<file path="src/rtl/snake_pkg.sv">
// Shared definitions for the snake game-step engine: cell codes, directions,
// FSM states and per-direction address arithmetic on the 16x16 board.
package snake_pkg;

    localparam int         GRID_W     = 16;
    localparam logic [3:0] GRID_MAX   = 4'(GRID_W - 1);
    localparam logic [3:0] CELL_EMPTY = 4'd14;
    localparam logic [3:0] CELL_FOOD  = 4'd15;
    localparam logic [3:0] HEAD_BASE  = 4'd4;

    typedef enum logic [1:0] {
        DIR_UP    = 2'd0,
        DIR_DOWN  = 2'd1,
        DIR_LEFT  = 2'd2,
        DIR_RIGHT = 2'd3
    } dir_e;

    typedef enum logic [3:0] {
        ST_INIT, ST_IDLE, ST_CHK, ST_EVAL, ST_WR_HEAD,
        ST_RD_TAIL, ST_TAIL_CLR, ST_FOOD_RD, ST_FOOD_EVAL, ST_OVER
    } state_e;

    function automatic logic [7:0] dir_offset(dir_e d);
        case (d)
            DIR_UP:   return 8'(-GRID_W);
            DIR_DOWN: return 8'(GRID_W);
            DIR_LEFT: return 8'hFF;
            default:  return 8'd1;
        endcase
    endfunction

    // Up/down and left/right differ only in bit 0.
    function automatic dir_e opposite_dir(dir_e d);
        return dir_e'(d ^ 2'b01);
    endfunction

endpackage

</file>
<file path="src/rtl/snake_mover_if.sv">
// Board RAM port: the mover drives address/write, the RAM returns registered read data.
interface snake_mover_if;
    logic [7:0] ram_addr;
    logic       ram_we;
    logic [3:0] ram_wdata;
    logic [3:0] ram_rdata;

    modport master (output ram_addr, output ram_we, output ram_wdata, input ram_rdata);
    modport slave  (input ram_addr, input ram_we, input ram_wdata, output ram_rdata);
endinterface

</file>
<file path="src/rtl/snake_next_cell.sv">
// Neighbour cell address in a given direction, flagging moves that leave the board.
module snake_next_cell
    import snake_pkg::*;
(
    input  logic [7:0] addr,
    input  dir_e       dir,
    output logic [7:0] next_addr,
    output logic       edge_hit
);
    logic [3:0] row;
    logic [3:0] col;

    assign row       = addr[7:4];
    assign col       = addr[3:0];
    assign next_addr = addr + dir_offset(dir);

    always_comb begin
        edge_hit = 1'b0;
        case (dir)
            DIR_UP:    edge_hit = (row == 4'd0);
            DIR_DOWN:  edge_hit = (row == GRID_MAX);
            DIR_LEFT:  edge_hit = (col == 4'd0);
            default:   edge_hit = (col == GRID_MAX);
        endcase
    end
endmodule

</file>
<file path="src/rtl/snake_mover.sv">
// Game-step engine: sole writer of the board RAM. Each tick moves the head,
// detects collisions, then clears the tail or grows and places new food.
module snake_mover
    import snake_pkg::*;
#(
    parameter logic [7:0] INIT_HEAD = 8'd136,
    parameter logic [7:0] INIT_TAIL = 8'd152,
    parameter logic [1:0] INIT_DIR  = 2'd2
) (
    input  logic          clk,
    input  logic          rst,
    input  logic          tick,
    input  logic          dir_valid,
    input  logic [1:0]    dir_req,
    input  logic [7:0]    rand_addr,
    snake_mover_if.master ram,
    output logic          busy,
    output logic          game_over,
    output logic [7:0]    score
);
    state_e     state_q, state_d;
    logic [7:0] head_q, head_d, tail_q, tail_d;
    logic [7:0] food_try_q, food_try_d, score_q, score_d;
    dir_e       heading_q, heading_d, pend_q, pend_d;
    logic       grow_q, grow_d;

    logic [7:0] head_next, tail_next;
    logic       head_edge, tail_edge;
    dir_e       tail_dir, req_dir;

    assign tail_dir = dir_e'(ram.ram_rdata[1:0]);
    assign req_dir  = dir_e'(dir_req);

    snake_next_cell u_head_next (
        .addr(head_q), .dir(heading_q), .next_addr(head_next), .edge_hit(head_edge)
    );
    snake_next_cell u_tail_next (
        .addr(tail_q), .dir(tail_dir), .next_addr(tail_next), .edge_hit(tail_edge)
    );

    always_ff @(posedge clk or posedge rst) begin
        if (rst) begin
            state_q    <= ST_INIT;
            head_q     <= INIT_HEAD;
            tail_q     <= INIT_TAIL;
            heading_q  <= dir_e'(INIT_DIR);
            pend_q     <= dir_e'(INIT_DIR);
            grow_q     <= 1'b0;
            food_try_q <= '0;
            score_q    <= '0;
        end else begin
            state_q    <= state_d;
            head_q     <= head_d;
            tail_q     <= tail_d;
            heading_q  <= heading_d;
            pend_q     <= pend_d;
            grow_q     <= grow_d;
            food_try_q <= food_try_d;
            score_q    <= score_d;
        end
    end

    always_comb begin
        state_d       = state_q;
        head_d        = head_q;
        tail_d        = tail_q;
        heading_d     = heading_q;
        pend_d        = pend_q;
        grow_d        = grow_q;
        food_try_d    = food_try_q;
        score_d       = score_q;
        ram.ram_addr  = '0;
        ram.ram_we    = 1'b0;
        ram.ram_wdata = CELL_EMPTY;

        if (dir_valid && req_dir != opposite_dir(heading_q))
            pend_d = req_dir;

        case (state_q)
            ST_INIT: state_d = ST_FOOD_RD;
            ST_IDLE: if (tick) begin
                heading_d = pend_q;
                state_d   = ST_CHK;
            end
            ST_CHK: begin
                ram.ram_addr = head_next;
                state_d      = ST_EVAL;
            end
            ST_EVAL: begin
                // Anything but empty or food (incl. reserved codes and the tail) is fatal.
                if (head_edge || ram.ram_rdata < CELL_EMPTY) begin
                    state_d = ST_OVER;
                end else begin
                    ram.ram_addr  = head_q;
                    ram.ram_we    = 1'b1;
                    ram.ram_wdata = {2'b00, heading_q};
                    grow_d        = (ram.ram_rdata == CELL_FOOD);
                    state_d       = ST_WR_HEAD;
                end
            end
            ST_WR_HEAD: begin
                ram.ram_addr  = head_next;
                ram.ram_we    = 1'b1;
                ram.ram_wdata = HEAD_BASE + {2'b00, heading_q};
                head_d        = head_next;
                if (grow_q) begin
                    if (score_q != 8'hFF) score_d = score_q + 8'd1;
                    state_d = ST_FOOD_RD;
                end else begin
                    state_d = ST_RD_TAIL;
                end
            end
            ST_RD_TAIL: begin
                ram.ram_addr = tail_q;
                state_d      = ST_TAIL_CLR;
            end
            ST_TAIL_CLR: begin
                ram.ram_addr  = tail_q;
                ram.ram_we    = 1'b1;
                ram.ram_wdata = CELL_EMPTY;
                // A well-formed board never points the tail off-grid; hold rather than wrap.
                if (!tail_edge) tail_d = tail_next;
                state_d = ST_IDLE;
            end
            ST_FOOD_RD: begin
                ram.ram_addr = rand_addr;
                food_try_d   = rand_addr;
                state_d      = ST_FOOD_EVAL;
            end
            ST_FOOD_EVAL: begin
                if (ram.ram_rdata == CELL_EMPTY) begin
                    ram.ram_addr  = food_try_q;
                    ram.ram_we    = 1'b1;
                    ram.ram_wdata = CELL_FOOD;
                    state_d       = ST_IDLE;
                end else begin
                    state_d = ST_FOOD_RD;
                end
            end
            ST_OVER: state_d = ST_OVER;
            default: state_d = ST_INIT;
        endcase
    end

    assign busy      = (state_q != ST_IDLE) && (state_q != ST_OVER);
    assign game_over = (state_q == ST_OVER);
    assign score     = score_q;
endmodule

</file>
<file path="src/flat_wrapper.sv">
// flat-port wrapper written by rule: the top's interface ports become plain ports
module snake_mover_flat import snake_pkg::*;
#(
    parameter logic [7:0] INIT_HEAD = 8'd136,
    parameter logic [7:0] INIT_TAIL = 8'd152,
    parameter logic [1:0] INIT_DIR  = 2'd2
)
  (clk, rst, tick, dir_valid, dir_req, rand_addr, busy, game_over, score, ram_ram_addr, ram_ram_we, ram_ram_wdata, ram_ram_rdata);
  snake_mover_if ram_i ();
  input  logic clk;
  input  logic rst;
  input  logic tick;
  input  logic dir_valid;
  input  logic [1:0] dir_req;
  input  logic [7:0] rand_addr;
  output logic busy;
  output logic game_over;
  output logic [7:0] score;
  output wire logic [$bits(ram_i.ram_addr)-1:0] ram_ram_addr;
  output wire logic [$bits(ram_i.ram_we)-1:0] ram_ram_we;
  output wire logic [$bits(ram_i.ram_wdata)-1:0] ram_ram_wdata;
  input wire logic [$bits(ram_i.ram_rdata)-1:0] ram_ram_rdata;
  assign ram_ram_addr = ram_i.ram_addr;
  assign ram_ram_we = ram_i.ram_we;
  assign ram_ram_wdata = ram_i.ram_wdata;
  assign ram_i.ram_rdata = ram_ram_rdata;
  snake_mover #(.INIT_HEAD(INIT_HEAD), .INIT_TAIL(INIT_TAIL), .INIT_DIR(INIT_DIR)) u_core (.clk(clk), .rst(rst), .tick(tick), .dir_valid(dir_valid), .dir_req(dir_req), .rand_addr(rand_addr), .ram(ram_i), .busy(busy), .game_over(game_over), .score(score));
endmodule
</file>
<file path="config.mk">
export PLATFORM = ihp-sg13g2
export DESIGN_NAME = snake_mover_flat
export DESIGN_NICKNAME = d
export VERILOG_FILES = /design/src/rtl/snake_pkg.sv /design/src/rtl/snake_mover_if.sv /design/src/rtl/snake_next_cell.sv /design/src/rtl/snake_mover.sv /design/src/flat_wrapper.sv
export SDC_FILE = /design/constraint.sdc
export NUM_CORES = 1
export LEC_CHECK = 0
export BUFFER_PORTS_ARGS = -buffer_cell sg13g2_buf_4
export CAP_MARGIN = 25
export CORE_UTILIZATION = 40
export CTS_BUF_LIST = sg13g2_buf_16
export DETAILED_ROUTE_END_ITERATION = 10
export GPL_TIMING_DRIVEN = 0
export SYNTH_ARGS = -nofsm -noshare
export SYNTH_HDL_FRONTEND = slang
export SYNTH_SLANG_ARGS = --single-unit
</file>
<file path="constraint.sdc">
create_clock -name clk -period 1.4 [get_ports clk]
set_input_delay 0.28 -clock clk [delete_from_list [all_inputs] [get_ports clk]]
set_output_delay 0.28 -clock clk [all_outputs]
set_load 0.01 [all_outputs]
</file>
==> results of run 1 <==
-- flip-flops by register name, indices dropped and copies added, names as in the netlist --
| name | flops |
|---|---|
| u_core.food_try_q | 8 |
| u_core.head_q | 8 |
| u_core.score | 8 |
| u_core.tail_q | 8 |
| u_core.state_q | 4 |
| u_core.heading_q | 2 |
| u_core.pend_q | 2 |
| u_core.grow_q | 1 |
-- worst register-to-register path, delay by kind of cell, from the launching register on --
family / cells / stage delay [ns]
compound gates: 1 / 0.08
buf+inv: 7 / 0.59
flops: 1 / 0.19
mux: 2 / 0.27
simple gates: 2 / 0.24
-- cell families after synthesis --
family                 Yosys count  share of synthesized area [%]
AND/OR/NAND/NOR                141                           25.8
AO/OA/AOI/OAI                   68                           13.3
flip-flops                      41                           40.7
buffers and inverters           35                           5.73
XOR/XNOR                        28                           8.23
multiplexers                    17                           6.28
-- path summary, 6_finish.rpt --
check,slack [ns],startpoint,to,cells past startpoint
max,-0.37,u_core.head_q[4],ram_ram_wdata[1],11
min,0.30,u_core.score[4],u_core.score[4],1
min in group asynchronous,0.51,rst,u_core.tail_q[7],3
max in group asynchronous,0.49,rst,u_core.state_q[2],4
min reg2reg,0.30,u_core.score[4],u_core.score[4],1
max reg2reg,-0.11,u_core.head_q[4],u_core.grow_q,12
-- per-stage QoR --
stage	utilization, %	instance area [µm²]	instances	total power [mW]	hold slack, ns
global route	54.7	6620	441	6.95	0.301
finish	54.7	6620	441	6.55	0.296
global placement	45.6	5520	370	4.79	0.282
CTS	53.7	6500	435	6.48	0.297
floorplan	-	4940	330	4.05	0.275
detailed placement	47.0	5690	393	4.92	0.291
-- power by group through the flow --
stage               clock (mW)  combinational (mW)  sequential, mW
floorplan                    0                1.60            2.46
global placement             0                2.25            2.54
detailed placement           0                2.37            2.55
CTS                       1.37                2.58            2.54
global route              1.41                2.93            2.61
finish                    1.35                2.65            2.55
-- layout make-up --
class	count	area [µm²]
timing repair buffer	96	1180
clock buffer	9	408
buffer	17	169
inverter	17	98.0
fill	670	5480
multi-input combinational	254	2700
sequential	41	2020
clock inverter	7	38.1
-- cell usage in the layout (no fill, tap or decap), types with 5 or more instances in the layout --
master,n
nand2_1,24
buf_4,42
nor3_1,10
nor2b_1,10
nand3_1,23
nor2_1,28
dfrbpq_1,32
dfrbpq_2,9
nand4_1,5
buf_8,8
mux2_1,16
inv_1,23
buf_1,51
buf_16,11
buf_2,10
xor2_1,9
a21oi_1,20
o21ai_1,31
nand2b_1,7
a22oi_1,11
nand3b_1,5
xnor2_1,19
-- layer usage --
metal	vias to the layer above	track usage (%)	wire (µm)
Metal1	1400	-	-
Metal2	1227	19.2	5920
Metal3	75	10.4	4510
Metal4	0	0.152	413
Metal5	-	0	0
-- timing repair --
| item | 4_1_cts | 5_1_grt |
|---|---|---|
| setup buffers | 28 | 16 |
| resized for setup | 42 | 12 |
| endpoints found under the setup margin | 22 | 32 |
| pin swaps | 24 | 13 |
==> out/results.tsv, run 1 <==
stage	metric	value	unit
run_status	status	finished with violations	
run_status	failing checks	negative setup slack	
sta	Max Clk Rate	566	MHz
sta	RSZ-0062 raised after global routing	true	
yosys	Post-Syn Instances	330	
global_route	vias in the first global route	2660	
worst_setup_path	CP Data Arrival Time	1.49	ns
worst_setup_path	crit-path max FO	4	
floorplanning	area of the core	12100	µm²
global_route	gr usage total	7.15	%
placed_design	GP Congestion	0.479	
detailed_routing	drt wl/cell	24.6	µm
yosys	Yosys top cell by area	dfrbpq_1	
cts	cts bufs inserted	9	
placed_design	pre-CTS setup slack	-0.722	ns
detailed_routing	Final ANT Viol Nets	0	
flow_run	Max-cap violations	0	
power_and_ir_drop	sequential power share	39.0	%
final_layout	share of cells above drive strength 1	21.8	%
floorplanning	Well Taps	0	
power_and_ir_drop	Peak VDD IR	13.4	mV
sta	worst rel slew slack	87.3	%
cts	clock sinks	41	
cts	clock buffer depth	2	
worst_setup_path	Top delay family on crit path	buffers and inverters	
sta	Final Hold Vio Count	0	
detailed_routing	DR iter-0 viols	262	
hold_path	worst hold path class	flop to flop	
power_and_ir_drop	Int Pwr	4.52	mW
cts	clock slew at reported path FFs	0.02	ns
cts	Worst-Skew Late Latency	0.16	ns
worst_setup_path	CP cell instances	buf_8, or4_1, mux2_1, a22oi_1, buf_1, nor4_2, buf_8, buf_1, buf_8, o21ai_1, buf_4	
floorplanning	Die Height	146	µm
yosys	Yosys Warn Count	1	
detailed_routing	final wirelength	10800	µm
worst_setup_path	Crit path top cell by count	buf_8	
power_and_ir_drop	leak pwr	392	nW
power_and_ir_drop	Combinational Power Share	40.4	%
sta	Final period util	126	%
detailed_routing	# DRC	0	
yosys	share of the synthesized area in the top cell type	40.7	%
floorplanning	die width	146	µm
sta	setup tns final	-4.26	ns
yosys	top cells by count, synth	dfrbpq_1, nor2_1, o21ai_1	
yosys	FF+latch count, synth	41	
global_route	GRT overflow	0	
cts	htree depth	3	
final_layout	synth-to-layout area growth	34.0	%
power_and_ir_drop	pwr/cell area	989	nW/µm²
detailed_routing	total number of vias	2702	
detailed_routing	vias per std cell	6.13	
yosys	sequential cell area fraction in the yosys report	40.7	%
floorplanning	die area	21300	µm²
final_layout	diodes inserted	0	
cts	TritonCTS clock tree	done	
sta	post-route worst setup slack	-0.368	ns
floorplanning	I/O pin total	41	
placed_design	number of port buffers	40	
cts	Clock Tree Root	buf_16	
global_route	pin count of the biggest net entering global routing	9	
cts	Hold Buf Count CTS	0	
yosys	count leader, synth	dfrbpq_1	
yosys	Synth Flop Type	dfrbpq_1	
yosys	synthesized area	4940	µm²
final_layout	fin nets	454	
sta	Slew Viols, Final	0	
worst_setup_path	CP max stage delay	0.19	ns
power_and_ir_drop	switching share of power	31.0	%
sta	Setup-failing EPs final	14	
global_route	initial antenna violation count	0	
worst_setup_path	crit end category	output pin	
sta	Tmin final	1.77	ns
floorplanning	Row Count	29	
yosys	Avg Cell Area, Syn	15.0	µm²
sta	Clock Skew	0.00304	ns
power_and_ir_drop	Clock Power Share	20.6	%
worst_setup_path	slowest cell on the critical path	dfrbpq_2	
floorplanning	Initial Util	40.8	%
placed_design	DP HPWL	8040	µm
yosys	post-synth net total	348	
sta	Worst Tran Pin Value	0.319	ns
yosys	count of cell types in the netlist	33	
worst_setup_path	CP required	1.12	ns
global_route	first-pass GRT wire length	17400	µm
power_and_ir_drop	P_sw	2.03	mW
yosys	leading post-synthesis cells by cell area	dfrbpq_1, mux2_1, o21ai_1	
detailed_routing	TritonRoute pass-1 iters	4	
worst_setup_path	sum of buffers and inverters on the critical path	6	
sta	pins over their fanout limit	0	
worst_setup_path	WS Path Type	flop to output pin	
worst_setup_path	CP Launch Type	flop	
(Power assumes the default switching activity.)
==> run 2: changes to the inputs <==
--- a/config.mk
+++ b/config.mk
@@ -5,7 +5,7 @@
 export SDC_FILE = /design/constraint.sdc
 export NUM_CORES = 1
 export LEC_CHECK = 0
-export BUFFER_PORTS_ARGS = -buffer_cell sg13g2_buf_4
+export BUFFER_PORTS_ARGS = -buffer_cell sg13g2_buf_2
 export CAP_MARGIN = 25
 export CORE_UTILIZATION = 40
 export CTS_BUF_LIST = sg13g2_buf_16
==> run 2 against run 1 <==
Effect of this change:
- the run still ends with negative setup slack unresolved
- hold slack lost 0.0050 ns
- clock skew decreased by 0.0012 ns
- routed wire length is 0.46% higher
- die area is the same
- utilization decreased by 2.7 points
- critical path type unchanged
==> out/results.tsv, run 2 (synthesis results as in run 1) <==
stage	metric	value	unit
run_status	status	finished with violations	
run_status	failing checks	negative setup slack	
worst_setup_path	CP Data Arrival Time	1.45	ns
power_and_ir_drop	leak pwr	398	nW
sta	Worst Tran Pin Value	0.311	ns
final_layout	synth-to-layout area growth	27.4	%
final_layout	sequential cell area	2020	µm²
final_layout	Cell Count, Final, Fillers Out	435	
sta	setup tns final	-3.60	ns
worst_setup_path	CP max stage delay	0.18	ns
power_and_ir_drop	Total Power	6.33	mW
flow_run	Max-cap violations	0	
placed_design	DP HPWL	8090	µm
global_route	GRT overflow	0	
floorplanning	Die Height	146	µm
worst_setup_path	sum of buffers and inverters on the critical path	4	
sta	Slew Viols, Final	0	
detailed_routing	DR iter-0 viols	261	
sta	RSZ-0062 raised after global routing	true	
cts	TritonCTS clock tree	done	
cts	Clock Tree Root	buf_16	
placed_design	Placement Cell Area	5480	µm²
global_route	initial antenna violation count	0	
detailed_routing	drt wl/cell	25.0	µm
placed_design	Placed Cells	394	
final_layout	share of cells above drive strength 1	20.9	%
hold_path	worst hold path class	flop to flop	
worst_setup_path	Top delay family on crit path	simple AND/OR/NAND/NOR gates	
final_layout	design area	6290	µm²
hold_path	hold wc startpoint	u_core.score[4]	
detailed_routing	Final ANT Viol Nets	0	
detailed_routing	# DRC	0	
worst_setup_path	CP required	1.12	ns
sta	worst rel slew slack	87.6	%
worst_setup_path	CP cell instances	buf_8, or4_1, mux2_1, a22oi_1, nor4_2, buf_8, buf_16, nand2b_1, nand4_1, buf_2	
cts	Worst-Skew Late Latency	0.16	ns
power_and_ir_drop	Combinational Power Share	38.5	%
cts	clock slew at reported path FFs	0.02	ns
placed_design	number of port buffers	40	
worst_setup_path	Crit path top cell by count	buf_8	
cts	cts bufs inserted	9	
floorplanning	die width	146	µm
final_layout	diodes inserted	0	
cts	htree depth	3	
worst_setup_path	RR Startpoint	u_core.heading_q[0]	
final_layout	commonest cells after routing, fill and taps aside	buf_2, buf_1, dfrbpq_1	
global_route	pin count of the biggest net entering global routing	9	
detailed_routing	final wirelength	10900	µm
sta	Final Hold Vio Count	0	
cts	clock buffer depth	2	
worst_setup_path	WS Path Type	flop to output pin	
worst_setup_path	CP Launch Type	flop	
power_and_ir_drop	switching share of power	31.3	%
floorplanning	Initial Util	40.8	%
sta	Final period util	124	%
cts	clock sinks	41	
sta	post-route worst setup slack	-0.333	ns
worst_setup_path	source of the critical timing path	u_core.head_q[4]	
power_and_ir_drop	Clock Power Share	21.4	%
sta	Hold Slack	0.291	ns
cts	Hold Buf Count CTS	0	
sta	Setup-failing EPs final	14	
placed_design	GP Congestion	0.479	
worst_setup_path	crit end category	output pin	
sta	pins over their fanout limit	0	
sta	Tmin final	1.73	ns
global_route	vias in the first global route	2659	
floorplanning	Well Taps	0	
final_layout	FILL cells	719	
floorplanning	area of the core	12100	µm²
final_layout	commonest non-fill, non-tap cell in the layout	buf_2	
global_route	first-pass GRT wire length	17100	µm
sta	Clock Skew	0.00186	ns
floorplanning	I/O pin total	41	
power_and_ir_drop	pwr/cell area	1010	nW/µm²
detailed_routing	vias per std cell	6.16	
worst_setup_path	crit-path max FO	7	
final_layout	fin nets	448	
power_and_ir_drop	sequential power share	40.1	%
floorplanning	die area	21300	µm²
detailed_routing	TritonRoute pass-1 iters	4	
power_and_ir_drop	Peak VDD IR	11.6	mV
sta	Max Clk Rate	577	MHz
global_route	gr usage total	6.98	%
power_and_ir_drop	P_sw	1.98	mW
floorplanning	Row Count	29	
power_and_ir_drop	Int Pwr	4.35	mW
worst_setup_path	slowest cell on the critical path	dfrbpq_2	
final_layout	area of the multi-input gates	2690	µm²
detailed_routing	total number of vias	2681	
==> run 2: worst paths after layout <==
path,cells after the start,endpoint,slack [ns]
max in group asynchronous,5,u_core.score[7],0.42
min in group asynchronous,3,u_core.pend_q[1],0.49
worst max register to register,11,u_core.grow_q,-0.06
worst min-delay path,1,u_core.score[4],0.29
worst min register to register,1,u_core.score[4],0.29
worst max-delay path,10,ram_ram_addr[7],-0.33
==> run 2: stage by stage <==
stage               setup slack [ns]  utilization, %
CTS                           -0.326            50.8
global placement              -0.353            43.8
detailed placement            -0.734            45.2
finish                        -0.333            52.0
global route                  -0.430            52.0
floorplan                    0.00515               -
==> run 2: worst register-to-register path: stages (launching register included) <==
cell      delay, ns
dfrbpq_2       0.20
buf_1          0.08
nor4_2         0.04
a21oi_2        0.08
a22oi_1        0.14
nor4_2         0.19
buf_8          0.13
buf_16         0.07
buf_1          0.08
buf_8          0.08
buf_8          0.07
mux2_2         0.16
==> run 2: layout make-up <==
cell class	count	area share (%)
multi-input cells	254	42.7
repair buffers	90	13.8
clock buffers	9	6.49
inverters	17	1.56
clock inverters	7	0.606
plain buffers	17	2.68
flip-flops and latches	41	32.2
==> run 2: power by group through the flow <==
| stage | clock [mW] | combinational (mW) | sequential, mW |
|---|---|---|---|
| 3_3_place_gp | 0 | 2.11 | 2.54 |
| 6_report | 1.36 | 2.44 | 2.54 |
| 5_1_grt | 1.43 | 2.70 | 2.59 |
| 2_1_floorplan | 0 | 1.60 | 2.46 |
| 3_5_place_dp | 0 | 2.24 | 2.54 |
| 4_1_cts | 1.38 | 2.34 | 2.53 |
==> run 2: repair_timing <==
action	4_1_cts	5_1_grt
gates resized for setup	28	15
endpoints found under the hold margin	0	0
setup buffers	18	9
endpoints found under the setup margin	21	32
pin swaps	19	9
==> run 2: per-layer routing <==
metal	routed length, µm	GRT usage, %	vias to the layer above
Metal2	5860	18.6	1218
Metal5	0	0	-
Metal4	515	0.217	0
Metal1	-	-	1385
Metal3	4520	10.2	78
==> run 3: changes to the inputs <==
--- a/config.mk
+++ b/config.mk
@@ -5,12 +5,16 @@
 export SDC_FILE = /design/constraint.sdc
 export NUM_CORES = 1
 export LEC_CHECK = 0
+export ABC_AREA = 1
 export BUFFER_PORTS_ARGS = -buffer_cell sg13g2_buf_2
 export CAP_MARGIN = 25
+export CELL_PAD_IN_SITES_DETAIL_PLACEMENT = 1
+export CELL_PAD_IN_SITES_GLOBAL_PLACEMENT = 1
 export CORE_UTILIZATION = 40
 export CTS_BUF_LIST = sg13g2_buf_16
 export DETAILED_ROUTE_END_ITERATION = 10
 export GPL_TIMING_DRIVEN = 0
+export PLACE_DENSITY_LB_ADDON = 0.1
 export SYNTH_ARGS = -nofsm -noshare
 export SYNTH_HDL_FRONTEND = slang
 export SYNTH_SLANG_ARGS = --single-unit
==> constraint.sdc (replaced) <==
create_clock -name clk -period 2 [get_ports clk]
set_input_delay 0.4 -clock clk [delete_from_list [all_inputs] [get_ports clk]]
set_output_delay 0.4 -clock clk [all_outputs]
set_load 0.01 [all_outputs]
==> run 3 against run 2 <==
Effect of this change:
- the run now ends clean
- global-route usage rose by 0.52 points
- routed wire length fell by 0.34%
- power fell by 36%
- combinational power fell by 42%
- die area fell by 2.2%
- area after synthesis fell by 2.9%
- sequential power fell by 32%
- utilization fell by 1.7 points
- sequential cell count did not move
==> out/results.tsv, run 3 <==
stage	metric	value	unit
sta	Clock Skew	0.00367	ns
worst_setup_path	WS Path Type	primary input to output pin	
final_layout	commonest non-fill, non-tap cell in the layout	nand2_1	
placed_design	number of port buffers	40	
global_route	pin count of the biggest net entering global routing	9	
yosys	count of cell types in the netlist	28	
power_and_ir_drop	Total Power	4.08	mW
final_layout	FILL cells	837	
final_layout	design area	5800	µm²
worst_setup_path	crit end category	output pin	
final_layout	synth-to-layout area growth	21.0	%
placed_design	GP Congestion	0.485	
global_route	GRT overflow	0	
sta	Tmin final	1.86	ns
detailed_routing	DR iter-0 viols	123	
global_route	vias in the first global route	2792	
detailed_routing	vias per std cell	5.78	
yosys	synthesized area	4790	µm²
global_route	gr usage total	7.50	%
power_and_ir_drop	Peak VDD IR	11.3	mV
cts	clock slew at reported path FFs	0.02	ns
cts	htree depth	3	
floorplanning	Row Count	28	
sta	RSZ-0062 raised after global routing	true	
yosys	count leader, synth	nand2_1	
global_route	first-pass GRT wire length	17800	µm
sta	Setup-failing EPs final	0	
floorplanning	die width	144	µm
floorplanning	Initial Util	41.6	%
yosys	Avg Cell Area, Syn	13.1	µm²
yosys	Post-Syn Instances	367	
final_layout	commonest cells after routing, fill and taps aside	nand2_1, inv_1, dfrbpq_1	
floorplanning	Well Taps	0	
sta	Max Clk Rate	537	MHz
global_route	initial antenna violation count	0	
final_layout	share of cells above drive strength 1	19.3	%
detailed_routing	drt wl/cell	24.9	µm
yosys	Synth Flop Type	dfrbpq_1	
yosys	share of the synthesized area in the top cell type	41.9	%
worst_setup_path	crit-path max FO	6	
yosys	Yosys top cell by area	dfrbpq_1	
sta	Slew Viols, Final	0	
placed_design	Placement Cell Area	5230	µm²
cts	TritonCTS clock tree	done	
flow_run	Max-cap violations	0	
floorplanning	Die Height	144	µm
detailed_routing	# DRC	0	
yosys	top cells by count, synth	nand2_1, inv_1, dfrbpq_1	
yosys	sequential cell area fraction in the yosys report	41.9	%
floorplanning	I/O pin total	41	
cts	clock buffer depth	2	
yosys	post-synth net total	385	
sta	Hold Slack	0.291	ns
cts	cts bufs inserted	9	
cts	Clock Tree Root	buf_16	
final_layout	diodes inserted	0	
yosys	Yosys Warn Count	1	
sta	Final Hold Vio Count	0	
floorplanning	area of the core	11500	µm²
detailed_routing	final wirelength	10900	µm
detailed_routing	Final ANT Viol Nets	0	
worst_setup_path	CP required	1.60	ns
floorplanning	die area	20900	µm²
placed_design	DP HPWL	8650	µm
power_and_ir_drop	pwr/cell area	703	nW/µm²
final_layout	fin nets	449	
hold_path	worst hold path class	flop to flop	
detailed_routing	TritonRoute pass-1 iters	4	
worst_setup_path	CP Launch Type	primary input	
cts	clock sinks	41	
sta	worst rel slew slack	88.2	%
sta	Final period util	93.1	%
sta	Worst Tran Pin Value	0.295	ns
yosys	leading post-synthesis cells by cell area	dfrbpq_1, nand2_1, o21ai_1	
cts	Worst-Skew Late Latency	0.16	ns
worst_setup_path	CP Data Arrival Time	1.46	ns
power_and_ir_drop	leak pwr	347	nW
yosys	FF+latch count, synth	41	
detailed_routing	total number of vias	2521	
run_status	status	finished clean	
sta	pins over their fanout limit	0	
-- run 3: cell count changes in the layout (fill, tap and decap cells not counted), moves of 7 or more --
| cell | change |
|---|---|
| inv_2 | +7 |
| dfrbpq_1 | +9 |
| dfrbpq_2 | -9 |
| inv_1 | +32 |
| nand2b_1 | -7 |
| buf_2 | -11 |
| mux2_1 | -14 |
| nand2_1 | +44 |
| buf_1 | -31 |
| a22oi_1 | -8 |
-- run 3: layout make-up --
cell class | instances | area (µm²) | area share (%)
plain buffers | 6 | 58.1 | 1.00
repair buffers | 53 | 481 | 8.29
flip-flops and latches | 41 | 2010 | 34.6
inverters | 57 | 334 | 5.75
multi-input cells | 263 | 2470 | 42.7
clock inverters | 7 | 38.1 | 0.657
clock buffers | 9 | 408 | 7.04
-- run 3: critical path, stage by stage --
cell	delay, ns
buf_4	0.08
nand3_1	0.13
inv_1	0.08
o21ai_1	0.06
a21oi_1	0.07
nand2b_1	0.10
nand2b_2	0.17
buf_8	0.11
nor2_1	0.06
nor3_1	0.05
nand2_1	0.05
buf_2	0.09
-- run 3: what timing repair did --
action / CTS / global route
endpoints found under the setup margin: 8 / 10
resized for setup: 2 / 23
hold buffers: 0 / 0
pin swaps: 0 / 4
setup buffers: 1 / 2
-- run 3: final timing paths --
kind / startpoint / end / slack, ns / depth (start not counted)
worst min register to register: u_core.score[2] / u_core.score[2] / 0.29 / 1
worst min-delay path: u_core.score[2] / u_core.score[2] / 0.29 / 1
worst max register to register: u_core.state_q[1] / u_core.tail_q[2] / 0.41 / 9
worst max-delay path: ram_ram_rdata[1] / ram_ram_addr[7] / 0.14 / 12
min in group asynchronous: rst / u_core.state_q[1] / 0.69 / 3
max in group asynchronous: rst / u_core.tail_q[0] / 0.70 / 5
-- run 3: logic make-up (layout without fill, tap and decap cells) --
logic type                after synthesis  after routing  synth area share [%]
buffers and inverters                  63            132                  7.84
AOI/OAI and AO/OA                      59             59                  11.7
DFF                                    41             41                  41.9
xor gates and xnor gates               22             22                  6.66
muxes                                   2              2                 0.757
and+or+nand+nor                       180            180                  31.2
-- run 3: where the power goes --
part           internal (mW)  total, mW  switching, mW
clock                  0.664      0.944          0.280
sequential              1.56       1.73          0.166
combinational          0.553       1.41          0.854
total                   2.78       4.08           1.30
-- run 3: metal layers --
layer   track usage, %  vias up  wire, µm  part of all wire [%]
Metal5               0        -         0                     0
Metal4          0.0219        0       114                   1.1
Metal3            10.8       31      4380                    40
Metal2            20.3     1136      6360                    59
Metal1               -     1354         -                     -
-- run 3: stage by stage --
step	utilization (%)	worst slack [ns]	std cells	TNS, ns
2_1_floorplan	-	0.340	367	0
3_3_place_gp	44.7	-0.111	407	-0.184
3_5_place_dp	45.3	-0.118	417	-0.218
4_1_cts	49.4	-0.00955	434	-0.00955
5_1_grt	50.3	-0.0319	436	-0.0321
6_report	50.3	0.138	436	0
